Note: the PDK is modified. The flow below ran on IHP SG13G2 with a modified .lib file, in which the cells' delays, pin capacitances and power were randomly rescaled. The results are therefore not those of the original IHP SG13G2. The other PDK files (.lef, .gds, wire RC) are unchanged.

### src/rtl/audio_pkg.sv
// -----------------------------------------------------------------------------
// audio_pkg
// Shared definitions for the ping-pong audio sample writer:
//   - default sample width, channel count and half-buffer depth
//   - serializer state encoding
//   - elaboration-time sanity check of the buffer geometry
// -----------------------------------------------------------------------------
package audio_pkg;

  localparam int DEF_DATA_WIDTH = 16;
  localparam int DEF_CHANNELS   = 2;
  localparam int DEF_BUF_DEPTH  = 2048;

  typedef enum logic {
    IDLE  = 1'b0,
    WRITE = 1'b1
  } state_e;

  // A half must hold a whole number of frames so that a frame never
  // straddles the ping/pong boundary, and the depth must be a power of two
  // so the word pointer wraps naturally.
  function automatic bit depth_ok(input int depth, input int channels);
    return (channels >= 1) && (channels <= 8) && (depth > 0) &&
           ((depth & (depth - 1)) == 0) && ((depth % channels) == 0);
  endfunction

endpackage

### src/rtl/frame_serializer.sv
// -----------------------------------------------------------------------------
// frame_serializer
// Latches one multi-channel PCM frame and presents its samples one word per
// cycle, channel 0 first, for CHANNELS consecutive cycles.
// Ports:
//   clk_i    : clock
//   rst_ni   : asynchronous active-low reset
//   start_i  : accept the frame on frame_i (only honoured while idle)
//   frame_i  : packed frame, channel n at [n*DATA_WIDTH +: DATA_WIDTH]
//   busy_o   : a word is being presented this cycle
//   last_o   : the word presented this cycle is the final channel
//   word_o   : current sample word (zero while idle)
// -----------------------------------------------------------------------------
module frame_serializer
  import audio_pkg::*;
#(
  parameter int DATA_WIDTH = DEF_DATA_WIDTH,
  parameter int CHANNELS   = DEF_CHANNELS
) (
  input  logic                           clk_i,
  input  logic                           rst_ni,
  input  logic                           start_i,
  input  logic [CHANNELS*DATA_WIDTH-1:0] frame_i,
  output logic                           busy_o,
  output logic                           last_o,
  output logic [DATA_WIDTH-1:0]          word_o
);

  localparam int CNT_W = (CHANNELS > 1) ? $clog2(CHANNELS) : 1;
  localparam logic [CNT_W-1:0] LAST_IDX = CNT_W'(CHANNELS - 1);

  state_e                state_q, state_d;
  logic [CNT_W-1:0]      cnt_q, cnt_d;
  logic [DATA_WIDTH-1:0] frame_q [CHANNELS];
  logic [DATA_WIDTH-1:0] frame_d [CHANNELS];

  // Next-state logic: latch the frame on start, then step the channel index
  // once per cycle until the last channel has been presented.
  always_comb begin
    state_d = state_q;
    cnt_d   = cnt_q;
    frame_d = frame_q;
    case (state_q)
      IDLE: begin
        if (start_i) begin
          for (int n = 0; n < CHANNELS; n++) begin
            frame_d[n] = frame_i[n*DATA_WIDTH +: DATA_WIDTH];
          end
          cnt_d   = '0;
          state_d = WRITE;
        end
      end
      WRITE: begin
        if (cnt_q == LAST_IDX) begin
          cnt_d   = '0;
          state_d = IDLE;
        end else begin
          cnt_d = cnt_q + CNT_W'(1);
        end
      end
      default: state_d = IDLE;
    endcase
  end

  // State, channel index and frame register.
  always_ff @(posedge clk_i or negedge rst_ni) begin
    if (!rst_ni) begin
      state_q <= IDLE;
      cnt_q   <= '0;
      for (int n = 0; n < CHANNELS; n++) begin
        frame_q[n] <= '0;
      end
    end else begin
      state_q <= state_d;
      cnt_q   <= cnt_d;
      frame_q <= frame_d;
    end
  end

  // Outputs depend only on registers, so the write strobes downstream never
  // see a combinational path from the frame input.
  always_comb begin
    busy_o = (state_q == WRITE);
    last_o = busy_o && (cnt_q == LAST_IDX);
    word_o = busy_o ? frame_q[cnt_q] : '0;
  end

endmodule

### src/rtl/audio_pingpong_writer.sv
// -----------------------------------------------------------------------------
// audio_pingpong_writer
// Writes multi-channel PCM frames into a dual-half (ping/pong) RAM, one word
// per cycle, and hands completed halves to a consumer through full/release
// handshakes. Frames that cannot be stored are dropped and flagged.
// Ports:
//   HCLK, HRESETn            : clock, asynchronous active-low reset
//   EN                       : capture enable
//   in_valid, in_data        : one-cycle frame strobe and packed frame
//   ram_addr, ram_wdata      : word address within active half, write data
//   ping_we, pong_we         : write strobe for each half
//   active_buf               : half being filled (0 = ping, 1 = pong)
//   ping_full, pong_full     : half complete, awaiting consumer
//   ping_release, pong_release : consumer has drained the half
//   overrun, overrun_clr     : sticky drop flag and its clear
// -----------------------------------------------------------------------------
module audio_pingpong_writer
  import audio_pkg::*;
#(
  parameter  int DATA_WIDTH = DEF_DATA_WIDTH,
  parameter  int CHANNELS   = DEF_CHANNELS,
  parameter  int BUF_DEPTH  = DEF_BUF_DEPTH,
  localparam int ADDR_WIDTH = $clog2(BUF_DEPTH)
) (
  input  logic                           HCLK,
  input  logic                           HRESETn,
  input  logic                           EN,
  input  logic                           in_valid,
  input  logic [CHANNELS*DATA_WIDTH-1:0] in_data,
  output logic [ADDR_WIDTH-1:0]          ram_addr,
  output logic [DATA_WIDTH-1:0]          ram_wdata,
  output logic                           ping_we,
  output logic                           pong_we,
  output logic                           active_buf,
  output logic                           ping_full,
  output logic                           pong_full,
  input  logic                           ping_release,
  input  logic                           pong_release,
  output logic                           overrun,
  input  logic                           overrun_clr
);

  if (!depth_ok(BUF_DEPTH, CHANNELS)) begin : g_bad_cfg
    $error("audio_pingpong_writer: BUF_DEPTH must be a power of two and a multiple of CHANNELS (1..8)");
  end

  localparam logic [ADDR_WIDTH-1:0] LAST_ADDR = ADDR_WIDTH'(BUF_DEPTH - 1);

  logic [ADDR_WIDTH-1:0] ptr_q, ptr_d;
  logic                  active_q, active_d;
  logic                  ping_full_q, ping_full_d;
  logic                  pong_full_q, pong_full_d;
  logic                  overrun_q, overrun_d;

  logic                  busy;
  logic                  last;
  logic [DATA_WIDTH-1:0] word;
  logic                  active_full;
  logic                  accept;
  logic                  drop;
  logic                  half_done;

  frame_serializer #(
    .DATA_WIDTH (DATA_WIDTH),
    .CHANNELS   (CHANNELS)
  ) u_serializer (
    .clk_i   (HCLK),
    .rst_ni  (HRESETn),
    .start_i (accept),
    .frame_i (in_data),
    .busy_o  (busy),
    .last_o  (last),
    .word_o  (word)
  );

  // Frame admission. A frame is taken only when the serializer is idle and
  // the half being filled is free; while capture is enabled any other strobe
  // is a lost frame. With capture disabled strobes are ignored silently.
  always_comb begin
    active_full = active_q ? pong_full_q : ping_full_q;
    accept      = in_valid && EN && !busy && !active_full;
    drop        = in_valid && EN && (busy || active_full);
    half_done   = busy && last && (ptr_q == LAST_ADDR);
  end

  // Pointer, half select, full flags and overrun. The pointer only moves on
  // written words, so pausing capture leaves the fill position intact. A
  // set of a full flag wins over a release in the same cycle: the half was
  // not yet full, so that release is meaningless.
  always_comb begin
    ptr_d       = ptr_q;
    active_d    = active_q;
    ping_full_d = ping_full_q;
    pong_full_d = pong_full_q;
    overrun_d   = overrun_q;

    if (busy) begin
      if (half_done) begin
        ptr_d    = '0;
        active_d = !active_q;
      end else begin
        ptr_d = ptr_q + ADDR_WIDTH'(1);
      end
    end

    if (half_done && !active_q) begin
      ping_full_d = 1'b1;
    end else if (ping_release) begin
      ping_full_d = 1'b0;
    end

    if (half_done && active_q) begin
      pong_full_d = 1'b1;
    end else if (pong_release) begin
      pong_full_d = 1'b0;
    end

    if (drop) begin
      overrun_d = 1'b1;
    end else if (overrun_clr) begin
      overrun_d = 1'b0;
    end
  end

  always_ff @(posedge HCLK or negedge HRESETn) begin
    if (!HRESETn) begin
      ptr_q       <= '0;
      active_q    <= 1'b0;
      ping_full_q <= 1'b0;
      pong_full_q <= 1'b0;
      overrun_q   <= 1'b0;
    end else begin
      ptr_q       <= ptr_d;
      active_q    <= active_d;
      ping_full_q <= ping_full_d;
      pong_full_q <= pong_full_d;
      overrun_q   <= overrun_d;
    end
  end

  // All outputs are decoded from registers only.
  always_comb begin
    ram_addr   = ptr_q;
    ram_wdata  = word;
    ping_we    = busy && !active_q;
    pong_we    = busy && active_q;
    active_buf = active_q;
    ping_full  = ping_full_q;
    pong_full  = pong_full_q;
    overrun    = overrun_q;
  end

endmodule

### config.mk
export PLATFORM = ihp-sg13g2
export DESIGN_NAME = audio_pingpong_writer
export DESIGN_NICKNAME = d
export VERILOG_FILES = /design/src/rtl/audio_pkg.sv /design/src/rtl/frame_serializer.sv /design/src/rtl/audio_pingpong_writer.sv
export SDC_FILE = /design/constraint.sdc
export NUM_CORES = 1
export LEC_CHECK = 0
export ABC_CLOCK_PERIOD_IN_PS = 2000
export BUFFER_PORTS_ARGS = -buffer_cell sg13g2_buf_1
export CORE_UTILIZATION = 53
export CTS_BUF_LIST = sg13g2_buf_4
export DETAILED_ROUTE_END_ITERATION = 16
export LIB_FILES = /design/modified/sg13g2_stdcell_typ_1p20V_25C.lib
export PLACE_DENSITY = 0.88
export REMOVE_ABC_BUFFERS = 1
export SLEW_MARGIN = 20
export SYNTH_ARGS = -nofsm -noshare
export SYNTH_HDL_FRONTEND = slang
export SYNTH_HIERARCHICAL = 1
export SYNTH_SLANG_ARGS = --single-unit
export TNS_END_PERCENT = 10
### constraint.sdc
create_clock -name HCLK -period 2 [get_ports HCLK]
set_input_delay 0.2 -clock HCLK [delete_from_list [all_inputs] [get_ports HCLK]]
set_output_delay 0.2 -clock HCLK [all_outputs]
set_load 0.1 [all_outputs]
### ihp-sg13g2_excerpts/config.mk
# Excerpt of ihp-sg13g2/config.mk
# A value set with ?= is a default, which the design's own settings replace.
export DONT_USE_CELLS += \
sg13g2_lgcp_1 \
sg13g2_sighold \
sg13g2_slgcp_1 \
sg13g2_dfrbp_2
export MIN_ROUTING_LAYER    ?= Metal2
export MAX_ROUTING_LAYER    ?= Metal5
### ihp-sg13g2_excerpts/tech.lef
# Excerpt of ihp-sg13g2/lef/sg13g2_tech.lef
LAYER Metal2
  TYPE ROUTING ;
  DIRECTION VERTICAL ;
  PITCH 0.48 ;
  WIDTH 0.20 ;
END Metal2
LAYER Metal3
  TYPE ROUTING ;
  DIRECTION HORIZONTAL ;
  PITCH 0.42 ;
  WIDTH 0.20 ;
END Metal3
LAYER Metal4
  TYPE ROUTING ;
  DIRECTION VERTICAL ;
  PITCH 0.48 ;
  WIDTH 0.20 ;
END Metal4
LAYER Metal5
  TYPE ROUTING ;
  DIRECTION HORIZONTAL ;
  PITCH 0.42 ;
  WIDTH 0.20 ;
END Metal5
# Excerpt of ihp-sg13g2/lef/sg13g2_stdcell.lef
SITE CoreSite
  CLASS CORE ;
  SIZE 0.48 BY 3.78 ;
END CoreSite
### ihp-sg13g2_excerpts/setRC.tcl
# Excerpt of ihp-sg13g2/setRC.tcl
# kohm/um and pF/um, for estimates until the routed wires are extracted.
set_layer_rc -layer Metal2 -resistance 2.53519E-03 -capacitance 1.69121E-04
set_layer_rc -layer Metal3 -resistance 1.54329E-03 -capacitance 1.82832E-04
set_layer_rc -layer Metal4 -resistance 6.31424E-04 -capacitance 1.66454E-04
set_layer_rc -layer Metal5 -resistance 6.84051E-04 -capacitance 8.57431E-05
set_wire_rc -signal -resistance 2.07259E-03 -capacitance 1.73072E-04
set_wire_rc -clock -resistance 2.48603E-03 -capacitance 1.44812E-04
### ihp-sg13g2_excerpts/modified/cells.lib
/* Modified .lib (not the original IHP SG13G2 values) */
/* An excerpt, not the whole library; the values are the modified ones that the flow read. Cells:
   for some kinds of gate, the type with the most total area after synthesis of the first run. Some
   cells of the worst setup path after layout of the first run are included. Delay tables are given
   for some arcs of that path, cut to the rows and columns near its slews and loads. Of an arc's
   conditions, only those that set its delay on the path are kept. The other tables are samples, cut
   to their first index points. Everything else is left out. */
/* /design/modified/sg13g2_stdcell_typ_1p20V_25C.lib (modified) */
library (sg13g2_stdcell_typ_1p20V_25C) {
  delay_model : table_lookup;
  capacitive_load_unit (1,pf);
  leakage_power_unit : "1pW";
  time_unit : "1ns";
  voltage_unit : "1V";
  nom_voltage : 1.2;
  power_lut_template (POWER_7x7ds1) {
    variable_1 : input_transition_time;
    variable_2 : total_output_net_capacitance;
  }
  lu_table_template (TIMING_DELAY_7x7ds1) {
    variable_1 : input_net_transition;
    variable_2 : total_output_net_capacitance;
  }
  power_lut_template (passive_POWER_7x1ds1) {
    variable_1 : input_transition_time;
  }
  cell (sg13g2_a21o_1) {
    area : 12.7008;
    cell_leakage_power : 182.04;
    pin (X) {
      direction : "output";
      function : "((A1*A2)+B1)";
      timing () {
        related_pin : "A1";
        timing_sense : positive_unate;
        timing_type : combinational;
        cell_rise (TIMING_DELAY_7x7ds1) {
          index_1 ("0.0186, 0.0966");
          index_2 ("0.001, 0.0234, 0.039");
          values ( \
            "0.0880379, 0.165091, 0.213066", \
            "0.127141, 0.20433, 0.252282" \
          );
        }
      }
    }
    pin (A1) {
      direction : "input";
      capacitance : 0.00250017;
    }
    pin (A2) {
      direction : "input";
      capacitance : 0.00258275;
    }
    pin (B1) {
      direction : "input";
      capacitance : 0.0024211;
    }
  }
  cell (sg13g2_and2_1) {
    area : 9.072;
    cell_leakage_power : 140.362;
    pin (X) {
      direction : "output";
      function : "(A*B)";
      timing () {
        related_pin : "A";
        timing_sense : positive_unate;
        timing_type : combinational;
        cell_rise (TIMING_DELAY_7x7ds1) {
          index_1 ("0.0186, 0.0966, 0.174");
          index_2 ("0.001, 0.0234");
          values ( \
            "0.0921535, 0.187764", \
            "0.136897, 0.233861", \
            "0.166259, 0.264371" \
          );
        }
      }
      internal_power () {
        related_pin : "B";
        rise_power (POWER_7x7ds1) {
          index_1 ("0.0186, 0.0966, 0.174");
          index_2 ("0.001, 0.0234, 0.039");
          values ( \
            "0.00723111, 0.00760355, 0.00760573", \
            "0.00700298, 0.00733637, 0.00742552", \
            "0.00696142, 0.00723933, 0.0072715" \
          );
        }
      }
    }
    pin (A) {
      direction : "input";
      capacitance : 0.00241543;
    }
    pin (B) {
      direction : "input";
      capacitance : 0.00240931;
    }
  }
  cell (sg13g2_buf_1) {
    area : 7.2576;
    pin (X) {
      direction : "output";
      function : "A";
      timing () {
        related_pin : "A";
        timing_sense : positive_unate;
        timing_type : combinational;
        cell_rise (TIMING_DELAY_7x7ds1) {
          index_1 ("0.0186, 0.0966, 0.174");
          index_2 ("0.0234, 0.039, 0.0648, 0.108");
          values ( \
            "0.117621, 0.162069, 0.235435, 0.357988", \
            "0.152213, 0.196733, 0.269984, 0.392724", \
            "0.174195, 0.21863, 0.292005, 0.414581" \
          );
        }
      }
    }
    pin (A) {
      direction : "input";
      capacitance : 0.00219549;
    }
  }
  cell (sg13g2_buf_8) {
    area : 23.5872;
    cell_leakage_power : 879.716;
    pin (X) {
      direction : "output";
      function : "A";
    }
    pin (A) {
      direction : "input";
      capacitance : 0.00830881;
    }
  }
  cell (sg13g2_dfrbpq_1) {
    area : 48.9888;
    cell_leakage_power : 301.204;
    pin (Q) {
      direction : "output";
      function : "IQ";
      timing () {
        related_pin : "CLK";
        timing_sense : non_unate;
        timing_type : rising_edge;
        cell_rise (TIMING_DELAY_7x7ds1) {
          index_1 ("0.0186, 0.0966");
          index_2 ("0.0234, 0.039");
          values ( \
            "0.37443, 0.447634", \
            "0.438896, 0.512296" \
          );
        }
      }
    }
    pin (CLK) {
      direction : "input";
      capacitance : 0.00252041;
      internal_power () {
        rise_power (passive_POWER_7x1ds1) {
          index_1 ("0.0186, 0.0966");
          values ( \
            "0.00872697, 0.0084218" \
          );
        }
      }
    }
    pin (D) {
      direction : "input";
      capacitance : 0.00129185;
    }
    pin (RESET_B) {
      direction : "input";
      capacitance : 0.00462886;
    }
    ff (IQ,IQN) {
      clear : "RESET_B'";
      clocked_on : "CLK";
      next_state : "D";
    }
  }
  cell (sg13g2_inv_1) {
    area : 5.4432;
    cell_leakage_power : 50.4026;
    pin (Y) {
      direction : "output";
      function : "!(A)";
      timing () {
        related_pin : "A";
        timing_sense : negative_unate;
        timing_type : combinational;
        cell_rise (TIMING_DELAY_7x7ds1) {
          index_1 ("0.0186, 0.0966, 0.174");
          index_2 ("0.001, 0.0234, 0.039");
          values ( \
            "0.031464, 0.129892, 0.19605", \
            "0.0609451, 0.19489, 0.263683", \
            "0.0756727, 0.246376, 0.323193" \
          );
        }
      }
    }
    pin (A) {
      direction : "input";
      capacitance : 0.00355564;
    }
  }
  cell (sg13g2_mux2_1) {
    area : 18.144;
    cell_leakage_power : 231.559;
    pin (X) {
      direction : "output";
      function : "(!S*A0)+(S*A1)";
      timing () {
        related_pin : "S";
        timing_sense : negative_unate;
        timing_type : combinational;
        when : "(A0 * !A1)";
        cell_fall (TIMING_DELAY_7x7ds1) {
          index_1 ("0.0966, 0.174, 0.3294");
          index_2 ("0.001, 0.0234, 0.039");
          values ( \
            "0.239069, 0.330816, 0.381202", \
            "0.26864, 0.360223, 0.410816", \
            "0.311057, 0.402771, 0.453225" \
          );
        }
      }
      internal_power () {
        related_pin : "S";
        rise_power (POWER_7x7ds1) {
          index_1 ("0.0186, 0.0966, 0.174");
          index_2 ("0.001, 0.0234, 0.039");
          values ( \
            "0.00635374, 0.00662016, 0.00663941", \
            "0.0062898, 0.00654271, 0.00658359", \
            "0.00626796, 0.00647131, 0.00651443" \
          );
        }
      }
    }
    pin (A0) {
      direction : "input";
      capacitance : 0.00283616;
    }
    pin (A1) {
      direction : "input";
      capacitance : 0.0029423;
    }
    pin (S) {
      direction : "input";
      capacitance : 0.00515132;
    }
  }
  cell (sg13g2_nand4_1) {
    area : 10.8864;
    cell_leakage_power : 54.9431;
    pin (Y) {
      direction : "output";
      function : "!(A*B*C*D)";
      timing () {
        related_pin : "A";
        timing_sense : negative_unate;
        timing_type : combinational;
        cell_rise (TIMING_DELAY_7x7ds1) {
          index_1 ("0.0186, 0.0966, 0.174");
          index_2 ("0.001, 0.0234");
          values ( \
            "0.0387012, 0.128868", \
            "0.0745859, 0.190277", \
            "0.0924017, 0.239247" \
          );
        }
      }
    }
    pin (A) {
      direction : "input";
      capacitance : 0.0024978;
    }
    pin (B) {
      direction : "input";
      capacitance : 0.002619;
    }
    pin (C) {
      direction : "input";
      capacitance : 0.00263529;
    }
    pin (D) {
      direction : "input";
      capacitance : 0.00260943;
    }
  }
  cell (sg13g2_nor2b_1) {
    area : 9.072;
    cell_leakage_power : 140.679;
    pin (Y) {
      direction : "output";
      function : "!(A+!B_N)";
    }
    pin (A) {
      direction : "input";
      capacitance : 0.00324506;
    }
    pin (B_N) {
      direction : "input";
      capacitance : 0.00251518;
    }
  }
  cell (sg13g2_nor2b_2) {
    area : 12.7008;
    pin (Y) {
      direction : "output";
      function : "!(A+!B_N)";
      timing () {
        related_pin : "B_N";
        timing_sense : positive_unate;
        timing_type : combinational;
        cell_rise (TIMING_DELAY_7x7ds1) {
          index_1 ("0.0966, 0.174, 0.3294");
          index_2 ("0.001, 0.0468");
          values ( \
            "0.113086, 0.244563", \
            "0.137575, 0.269821", \
            "0.173529, 0.307326" \
          );
        }
      }
    }
    pin (A) {
      direction : "input";
      capacitance : 0.00629553;
    }
    pin (B_N) {
      direction : "input";
      capacitance : 0.00297532;
    }
  }
  cell (sg13g2_nor3_1) {
    area : 9.072;
    pin (Y) {
      direction : "output";
      function : "!(A+B+C)";
      timing () {
        related_pin : "B";
        timing_sense : negative_unate;
        timing_type : combinational;
        cell_rise (TIMING_DELAY_7x7ds1) {
          index_1 ("0.0186, 0.0966");
          index_2 ("0.001, 0.0234");
          values ( \
            "0.0691889, 0.26206", \
            "0.0935884, 0.289927" \
          );
        }
      }
    }
    pin (A) {
      direction : "input";
      capacitance : 0.00334219;
    }
    pin (B) {
      direction : "input";
      capacitance : 0.00335471;
    }
    pin (C) {
      direction : "input";
      capacitance : 0.00321762;
    }
  }
  cell (sg13g2_o21ai_1) {
    area : 9.072;
    cell_leakage_power : 165.898;
    pin (Y) {
      direction : "output";
      function : "!((A1+A2)*B1)";
      timing () {
        related_pin : "A1";
        timing_sense : negative_unate;
        timing_type : combinational;
        cell_rise (TIMING_DELAY_7x7ds1) {
          index_1 ("0.0186, 0.0966");
          index_2 ("0.001, 0.0234, 0.039");
          values ( \
            "0.0594889, 0.199028, 0.294576", \
            "0.08486, 0.227868, 0.323668" \
          );
        }
      }
    }
    pin (A1) {
      direction : "input";
      capacitance : 0.00350641;
    }
    pin (A2) {
      direction : "input";
      capacitance : 0.00347422;
    }
    pin (B1) {
      direction : "input";
      capacitance : 0.00333802;
    }
  }
  cell (sg13g2_xnor2_1) {
    area : 14.5152;
    cell_leakage_power : 210.348;
    pin (Y) {
      direction : "output";
      function : "!(A^B)";
      timing () {
        related_pin : "A";
        timing_sense : non_unate;
        timing_type : combinational;
        cell_rise (TIMING_DELAY_7x7ds1) {
          index_1 ("0.0186, 0.0966");
          index_2 ("0.001, 0.0234, 0.039");
          values ( \
            "0.0777864, 0.266573, 0.395176", \
            "0.117171, 0.312574, 0.441697" \
          );
        }
      }
    }
    pin (A) {
      direction : "input";
      capacitance : 0.00657749;
    }
    pin (B) {
      direction : "input";
      capacitance : 0.00595332;
    }
  }
}
(results with the modified .lib)
# [Use of the excerpt's cells after synthesis of the first run]
[synth_cells_by_type] lib_cell="dfrbpq_1" n=49 area_um2=2400.5
[synth_cells_by_type] lib_cell="mux2_1" n=49 area_um2=889.1
[synth_cells_by_type] lib_cell="and2_1" n=18 area_um2=163.3
[synth_cells_by_type] lib_cell="buf_8" n=6 area_um2=141.5
[synth_cells_by_type] lib_cell="xnor2_1" n=8 area_um2=116.1
[synth_cells_by_type] lib_cell="nand4_1" n=3 area_um2=32.7
[synth_cells_by_type] lib_cell="nor2b_1" n=3 area_um2=27.2
[synth_cells_by_type] lib_cell="nor3_1" n=3 area_um2=27.2
[synth_cells_by_type] lib_cell="o21ai_1" n=3 area_um2=27.2
[synth_cells_by_type] lib_cell="a21o_1" n=2 area_um2=25.4
[synth_cells_by_type] lib_cell="inv_1" n=4 area_um2=21.8
[synth_cells_by_type] lib_cell="buf_1" n=2 area_um2=14.5
[synth_cells_by_type] lib_cell="nor2b_2" n=1 area_um2=12.7
[synth_cells_by_type] lib_cell="other types (10)" n=21 area_um2=230.4
[synth_cells_by_type] lib_cell="all cells" n=172 area_um2=4129.6

# [Slew, load and delay along the final worst setup path of the first run]
# With extracted wires. A load is pins plus wire; the timer also models wire resistance, so a delay can differ from the table's value at that load.
[layout_path_start] path_type="reg2reg" launch_clk_at_ns=0.2307
[layout_arcs] lib_cell="dfrbpq_1" arc="CLK -> Q" edges="rise -> rise" wire_delay_in_ns=0.0000 input_slew_ns=0.0480 fanout=6 load_pF=0.0244 arc_delay_ns=0.4032
[layout_arcs] lib_cell="mux2_1" arc="S -> X" edges="rise -> fall" wire_delay_in_ns=0.0003 input_slew_ns=0.1773 fanout=2 load_pF=0.0093 arc_delay_ns=0.3033
[layout_arcs] lib_cell="nor3_1" arc="B -> Y" edges="fall -> rise" wire_delay_in_ns=0.0001 input_slew_ns=0.0726 fanout=3 load_pF=0.0152 arc_delay_ns=0.2098
[layout_arcs] lib_cell="nor2b_2" arc="B_N -> Y" edges="rise -> rise" wire_delay_in_ns=0.0003 input_slew_ns=0.2172 fanout=2 load_pF=0.0119 arc_delay_ns=0.1790
[layout_arcs] lib_cell="buf_1" arc="A -> X" edges="rise -> rise" wire_delay_in_ns=0.0000 input_slew_ns=0.0670 fanout=8 load_pF=0.0551 arc_delay_ns=0.2289
[layout_arcs] lib_cell="mux2_1" arc="S -> X" edges="rise -> fall" wire_delay_in_ns=0.0005 input_slew_ns=0.2332 fanout=1 load_pF=0.0045 arc_delay_ns=0.2992
[layout_path_end] arrival_time_ns=1.8554 required_ns=2.0316 setup_slack_ns=0.1762

(results with the modified .lib)
==> flow_summary_export.csv, run 1 <==
group,metric,value,unit
drt,drt-metal2-wl,3.30,mm
global_route,grt.total_usage,0.0641,
global_route,antenna_found_initial,0,
synth,ys_ff_latch,49,
cts,cts_buffers,9,
synth,yosysTopAreaCell,"dfrbpq_1",
drt,antenna_left,0,
sta,whs,0.179,ns
sta,setup_ws,0.176,ns
setup_path,r2r_slack,0.18,ns
drt,dr_wl_metal3,3.50,mm
place,gp_congestion,0.547,
final_layout,finalInstanceArea,4840,um^2
pwr,cellPowerDensity,685,nW/um^2
final_layout,area_delta_synth_final,17.3,%
setup_path,path_cells,"mux2_1, nor3_1, nor2b_2, buf_1, mux2_1",
sta,drv_fanout,0,
sta,fin_crit_sh,0.912,
setup_path,critPathLaunchType,"register",
floorplan,nWellTaps,0,
drt,first_iter_violations,51,
synth,ys.flop_type,"dfrbpq_1",
pwr,p_seq_frac,0.494,
floorplan,coreArea,7300,um^2
run_status,status,"completed",
final_layout,final_nets,307,
hold_path,min_path_type,"in -> reg",
floorplan,die_h,123,um
setup_path,endpoint_kind,"register",
setup_path,critical_path_class,"reg -> reg",
drt,route.metal4.wl,48,um
drt,detail_route.first_pass.iterations,4,
setup_path,crit_slowest_cell,"dfrbpq_1",
cts,clockBufferDepth,2,
final_layout,insertedDiodeCount,0,
final_layout,drive_gt1_frac,0.0842,
synth,synth_area_per_cell,24.0,um^2
cts,clk_latency,0.23,ns
run,cap_violations,0,
sta,clock.fmax,548,MHz
place,placedCellCount,257,
pwr,leakage,183,nW
synth,synth_cells,172,
sta,rsz0062_at_grt,"no",
global_route,grt_max_degree,9,
pwr,internal_power,1.99,mW
pwr,total_power,3.32,mW
cts,cts_tree,"done",
pwr,switchingPower,1.32,mW
drt,drc,0,
cts,cts_root_buf,"buf_4",
synth,ys_types,23,
floorplan,die_w,123,um
cts,clk_pin_slew_worst_paths,0.05,ns
synth,yosysWarningCount,4,
drt,num_vias,1478,
drt,finalWirelength,6.85,mm
synth,synthesis.area,4130,um^2
pwr,combPwrFrac,0.407,
setup_path,worstPathRequired,2.03,ns
pwr,switching_share,0.399,
place,dpl_worst_slack,0.167,ns
setup_path,cp_slowest_stage_delay,0.40,ns
setup_path,cpMostUsedCell,"mux2_1",
setup_path,path_max_fanout,8,
synth,synth_top_cell_area_share,0.581,
drt,vias_per_cell,5.41,
place,hpwl,5.58,mm
pwr,irDropWorstVdd,0.00621,V
sta,skew,0.00419,ns
global_route,grt_pass1_wl,10.8,mm
setup_path,cp_data_arrival_time,1.86,ns
sta,fin_crit,1.82,ns
final_layout,final_util,0.663,
synth,ys_top_cells_by_count,"dfrbpq_1, mux2_1, and2_1",
sta,setup_viol,0,
sta,worst_pin_slew,0.439,ns
sta,slew_viol_final,0,
final_layout,stdcell_count,273,
floorplan,rows,22,
floorplan,start_util,0.565,
sta,finalSetupTns,0,ns
floorplan,die_area,15200,um^2
final_layout,nFillCells,353,
floorplan,ioPinCount,72,
pwr,p_clk_frac,0.099,
sta,finalHoldViolations,0,
global_route,grt_pass1_vias,1709,
cts,postCtsSetupRepairBufs,0,
global_route,grt_overflow_total,0,
place,dpl_cell_area,4660,um^2
cts,htree_levels,3,
place,port_buffers,71,
cts,cts_sinks,49,
setup_path,worst-path-buf-inv,1,
sta,slew_headroom,0.825,
synth,yosysSeqAreaShare,0.581,
drt,avgRoutedWirePerCell,25.1,um
setup_path,critPathTopFamily,"multiplexers",
synth,synth_area_leaders,"dfrbpq_1, mux2_1, and2_1, buf_8, xnor2_1",
-- state kept, by name, summed over array words and instances, names as in the netlist --
register	count
active_buf	1
overrun	1
ping_full	1
pong_full	1
ram_addr	11
u_serializer/busy_o	1
u_serializer/cnt_q	1
u_serializer/frame_q	32
-- per-layer routing --
layer / share of wire / track usage / up-vias
Metal1: - / - / 821
Metal2: 0.48 / 0.142 / 651
Metal3: 0.51 / 0.117 / 6
Metal4: 0.0070 / 0 / 0
Metal5: 0 / 0 / -
-- worst reg2reg max path, stage by stage, from the launching register on --
cell and delay (ns):
dfrbpq_1 0.40, mux2_1 0.30, nor3_1 0.21, nor2b_2 0.18
buf_1 0.23, mux2_1 0.30
-- layout by cell type, fill, tap and decap left out --
cell and count:
buf_2 10, nor2_1 2, nand4_1 3, nor4_1 2, a21o_1 2, nor2b_1 3
xnor2_1 8, nand2b_1 3, o21ai_1 3, nand2_2 1, dfrbpq_1 49, buf_1 83
buf_4 9, nor3_1 3, and4_1 1, nor4_2 1, nand2_1 4, and2_1 18
nor2b_2 1, buf_8 1, nand3_1 2, xor2_1 4, mux2_1 49, inv_1 11
-- area by class of cell --
| type | count | area (um^2) | share of cell area |
|---|---|---|---|
| flip-flops and latches | 49 | 2400 | 0.496 |
| multi-input cells | 110 | 1540 | 0.317 |
| repair buffers | 94 | 717 | 0.148 |
| clock buffers | 9 | 131 | 0.0270 |
| clock inverters | 7 | 38.1 | 0.00787 |
| inverters | 4 | 21.8 | 0.00449 |
-- path summary, 6_finish.rpt --
| path | start | to | cells after the start |
|---|---|---|---|
| hold / removal | ping_release | ping_full | 3 |
| min in group asynchronous | HRESETn | u_serializer/frame_q[27] | 1 |
| setup reg to reg | active_buf | u_serializer/frame_q[31] | 5 |
| setup / recovery | active_buf | u_serializer/frame_q[31] | 5 |
| hold reg to reg | overrun | overrun | 2 |
| max in group asynchronous | HRESETn | ram_addr[2] | 3 |
-- power by group through the flow --
stage                     combinational (mW)  sequential (mW)  clock [mW]
after detailed placement                1.35             1.66           0
after CTS                               1.35             1.65       0.340
final                                   1.35             1.64       0.328
after floorplan                        0.904             1.84           0
after global placement                  1.33             1.65           0
after global routing                    1.44             1.68       0.376
-- logic make-up (layout without fill, tap and decap cells) --
group           Yosys count  in the layout  synth area share
mux                      49             49             0.215
flops                    49             49             0.581
simple gates             44             44             0.102
xor+xnor                 12             12            0.0422
compound gates            5              5            0.0127
buf+inv                  13            114            0.0466
-- repair_timing --
| item | 4_1_cts | 5_1_grt |
|---|---|---|
| endpoints found under the hold margin | 0 | 0 |
| setup endpoints to repair | 0 | 8 |
| resized for setup | 0 | 8 |
| hold buffers | 0 | 0 |
No activity file was read; power rests on OpenSTA's default activity.
==> inputs of run 2 (changes only) <==
--- a/config.mk
+++ b/config.mk
@@ -5,13 +5,14 @@
 export SDC_FILE = /design/constraint.sdc
 export NUM_CORES = 1
 export LEC_CHECK = 0
-export ABC_CLOCK_PERIOD_IN_PS = 2000
+export ABC_CLOCK_PERIOD_IN_PS = 1600
 export BUFFER_PORTS_ARGS = -buffer_cell sg13g2_buf_1
-export CORE_UTILIZATION = 53
+export CORE_UTILIZATION = 48
 export CTS_BUF_LIST = sg13g2_buf_4
 export DETAILED_ROUTE_END_ITERATION = 16
+export GPL_TIMING_DRIVEN = 0
 export LIB_FILES = /design/modified/sg13g2_stdcell_typ_1p20V_25C.lib
-export PLACE_DENSITY = 0.88
+export PLACE_DENSITY = 0.85
 export REMOVE_ABC_BUFFERS = 1
 export SLEW_MARGIN = 20
 export SYNTH_ARGS = -nofsm -noshare
==> constraint.sdc (replaced) <==
create_clock -name HCLK -period 1.6 [get_ports HCLK]
set_input_delay 0.16 -clock HCLK [delete_from_list [all_inputs] [get_ports HCLK]]
set_output_delay 0.16 -clock HCLK [all_outputs]
set_load 0.1 [all_outputs]
(results with the modified .lib)
==> run 2 against run 1 <==
Compared with the run above: hold slack lost 0.032 ns; worst setup slack got worse by 0.14 ns; first-iteration DRC count up 53%; critical path type unchanged; largest cell class unchanged; largest power group unchanged; highest routed layer unchanged.
==> flow_summary_export.csv, run 2 (synthesis gave the netlist of run 1 again) <==
group,metric,value,unit
pwr,cellPowerDensity,834,nW/um^2
place,dpl_cell_area,4640,um^2
pwr,irDropWorstVdd,0.00696,V
final_layout,final_nets,318,
place,port_buffers,71,
sta,fin_crit,1.56,ns
setup_path,cp_data_arrival_time,1.58,ns
floorplan,die_area,16300,um^2
cts,clockBufferDepth,2,
final_layout,nFillCells,427,
drt,detail_route.first_pass.iterations,4,
cts,cts_root_buf,"buf_4",
drt,drc,0,
floorplan,rows,24,
run_status,status,"completed",
final_layout,finalInstanceArea,5170,um^2
final_layout,mostFrequentLayoutCell,"buf_1",
drt,first_iter_violations,78,
hold_path,holdPathEnd,"ping_full",
hold_path,min_path_type,"in -> reg",
final_layout,insertedDiodeCount,0,
drt,antenna_left,0,
sta,worst_pin_slew,0.440,ns
cts,clk_latency,0.23,ns
floorplan,start_util,0.494,
cts,cts_sinks,49,
pwr,leakage,241,nW
global_route,grt.total_usage,0.0690,
drt,avgRoutedWirePerCell,27.7,um
final_layout,drive_gt1_frac,0.158,
setup_path,critical_path_class,"reg -> reg",
drt,num_vias,1598,
sta,slew_viol_final,0,
final_layout,largest_reg_flops,32,
global_route,grt_overflow_total,0,
sta,rsz0062_at_grt,"yes",
setup_path,worst_r2r_startpoint,"active_buf",
global_route,grt_pass1_wl,12.2,mm
drt,vias_per_cell,5.63,
sta,clock.fmax,639,MHz
sta,finalHoldViolations,0,
floorplan,nWellTaps,0,
hold_path,hp-start,"ping_release",
floorplan,die_h,128,um
setup_path,endpoint_kind,"register",
sta,whs,0.147,ns
sta,fin_crit_sh,0.978,
setup_path,r2r_slack,0.04,ns
setup_path,critPathLaunchType,"register",
global_route,grt_pass1_vias,1777,
floorplan,die_w,128,um
sta,skew,0.00326,ns
cts,cts_buffers,9,
cts,htree_levels,3,
place,hpwl,6.19,mm
final_layout,area_delta_synth_final,25.2,%
place,gp_congestion,0.525,
run,cap_violations,0,
floorplan,ioPinCount,72,
sta,drv_fanout,0,
setup_path,path_max_fanout,8,
setup_path,r2r_end,"u_serializer/frame_q[21]",
sta,setup_viol,0,
final_layout,final_cell_mix,"buf_1, dfrbpq_1, mux2_1, and2_1, buf_4",
global_route,grt_max_degree,9,
global_route,antenna_found_initial,0,
cts,clk_pin_slew_worst_paths,0.05,ns
final_layout,top_register,"u_serializer/frame_q",
hold_path,min_path_cells,3,
drt,finalWirelength,7.87,mm
cts,cts_tree,"done",
setup_path,worstPathRequired,1.62,ns
setup_path,worst-r2r-cell-count,6,
floorplan,coreArea,8360,um^2
sta,slew_headroom,0.824,
## run 2: how the worst max path moves through the flow
stage	from	to	slack, ns	cells after the start
final	active_buf	u_serializer/frame_q[21]	0.04	6
after global routing	active_buf	u_serializer/frame_q[21]	-0.04	6
after CTS	u_serializer/cnt_q	ram_wdata[8]	-0.008	4
after detailed placement	active_buf	u_serializer/frame_q[21]	-0.70	7
after global placement	u_serializer/busy_o	active_buf	-1.01	3
after floorplan	active_buf	u_serializer/frame_q[0]	-1.0	4
## run 2: worst max-delay path, cell delays in order (launching register included)
cell and delay (ns):
dfrbpq_2 0.33, mux2_2 0.28, nor3_2 0.13, nor2b_2 0.18
buf_8 0.12, buf_16 0.08, mux2_1 0.22
## run 2: repair_timing
action | 4_1_cts | 5_1_grt
pin swaps | 2 | 3
endpoints found under the setup margin | 59 | 52
hold buffers | 0 | 0
gates cloned | 0 | 0
setup buffers | 7 | 6
gates resized for setup | 29 | 24
## run 2: where the power goes
group,total (mW),switching [mW],internal (mW)
Clock,0.414,0.257,0.156
Sequential,2.04,0.204,1.84
Combinational,1.85,1.26,0.595
## run 2: metal layers
layer	track usage	wire (um)
Metal2	0.175	4380
Metal3	0.109	3410
Metal4	0	70
Metal5	0	0
## run 2: through the flow
step	setup TNS, ns	instances	utilization	power, mW	setup WS [ns]
floorplan	-39.55	163	-	3.43	-0.999
global placement	-54.78	234	0.535	3.72	-1.01
detailed placement	-18.53	257	0.555	3.79	-0.699
CTS	-0.0190	278	0.592	4.27	-0.00758
global route	-0.550	284	0.618	4.52	-0.0430
finish	0	284	0.618	4.31	0.0357
## run 2: final cells by class
class,instances,area [um^2],share of cell area
clock inverters,7,38.1,0.00737
repair buffers,105,1020,0.197
inverters,4,21.8,0.00421
clock buffers,9,131,0.0253
flip-flops and latches,49,2400,0.465
multi-input cells,110,1560,0.301
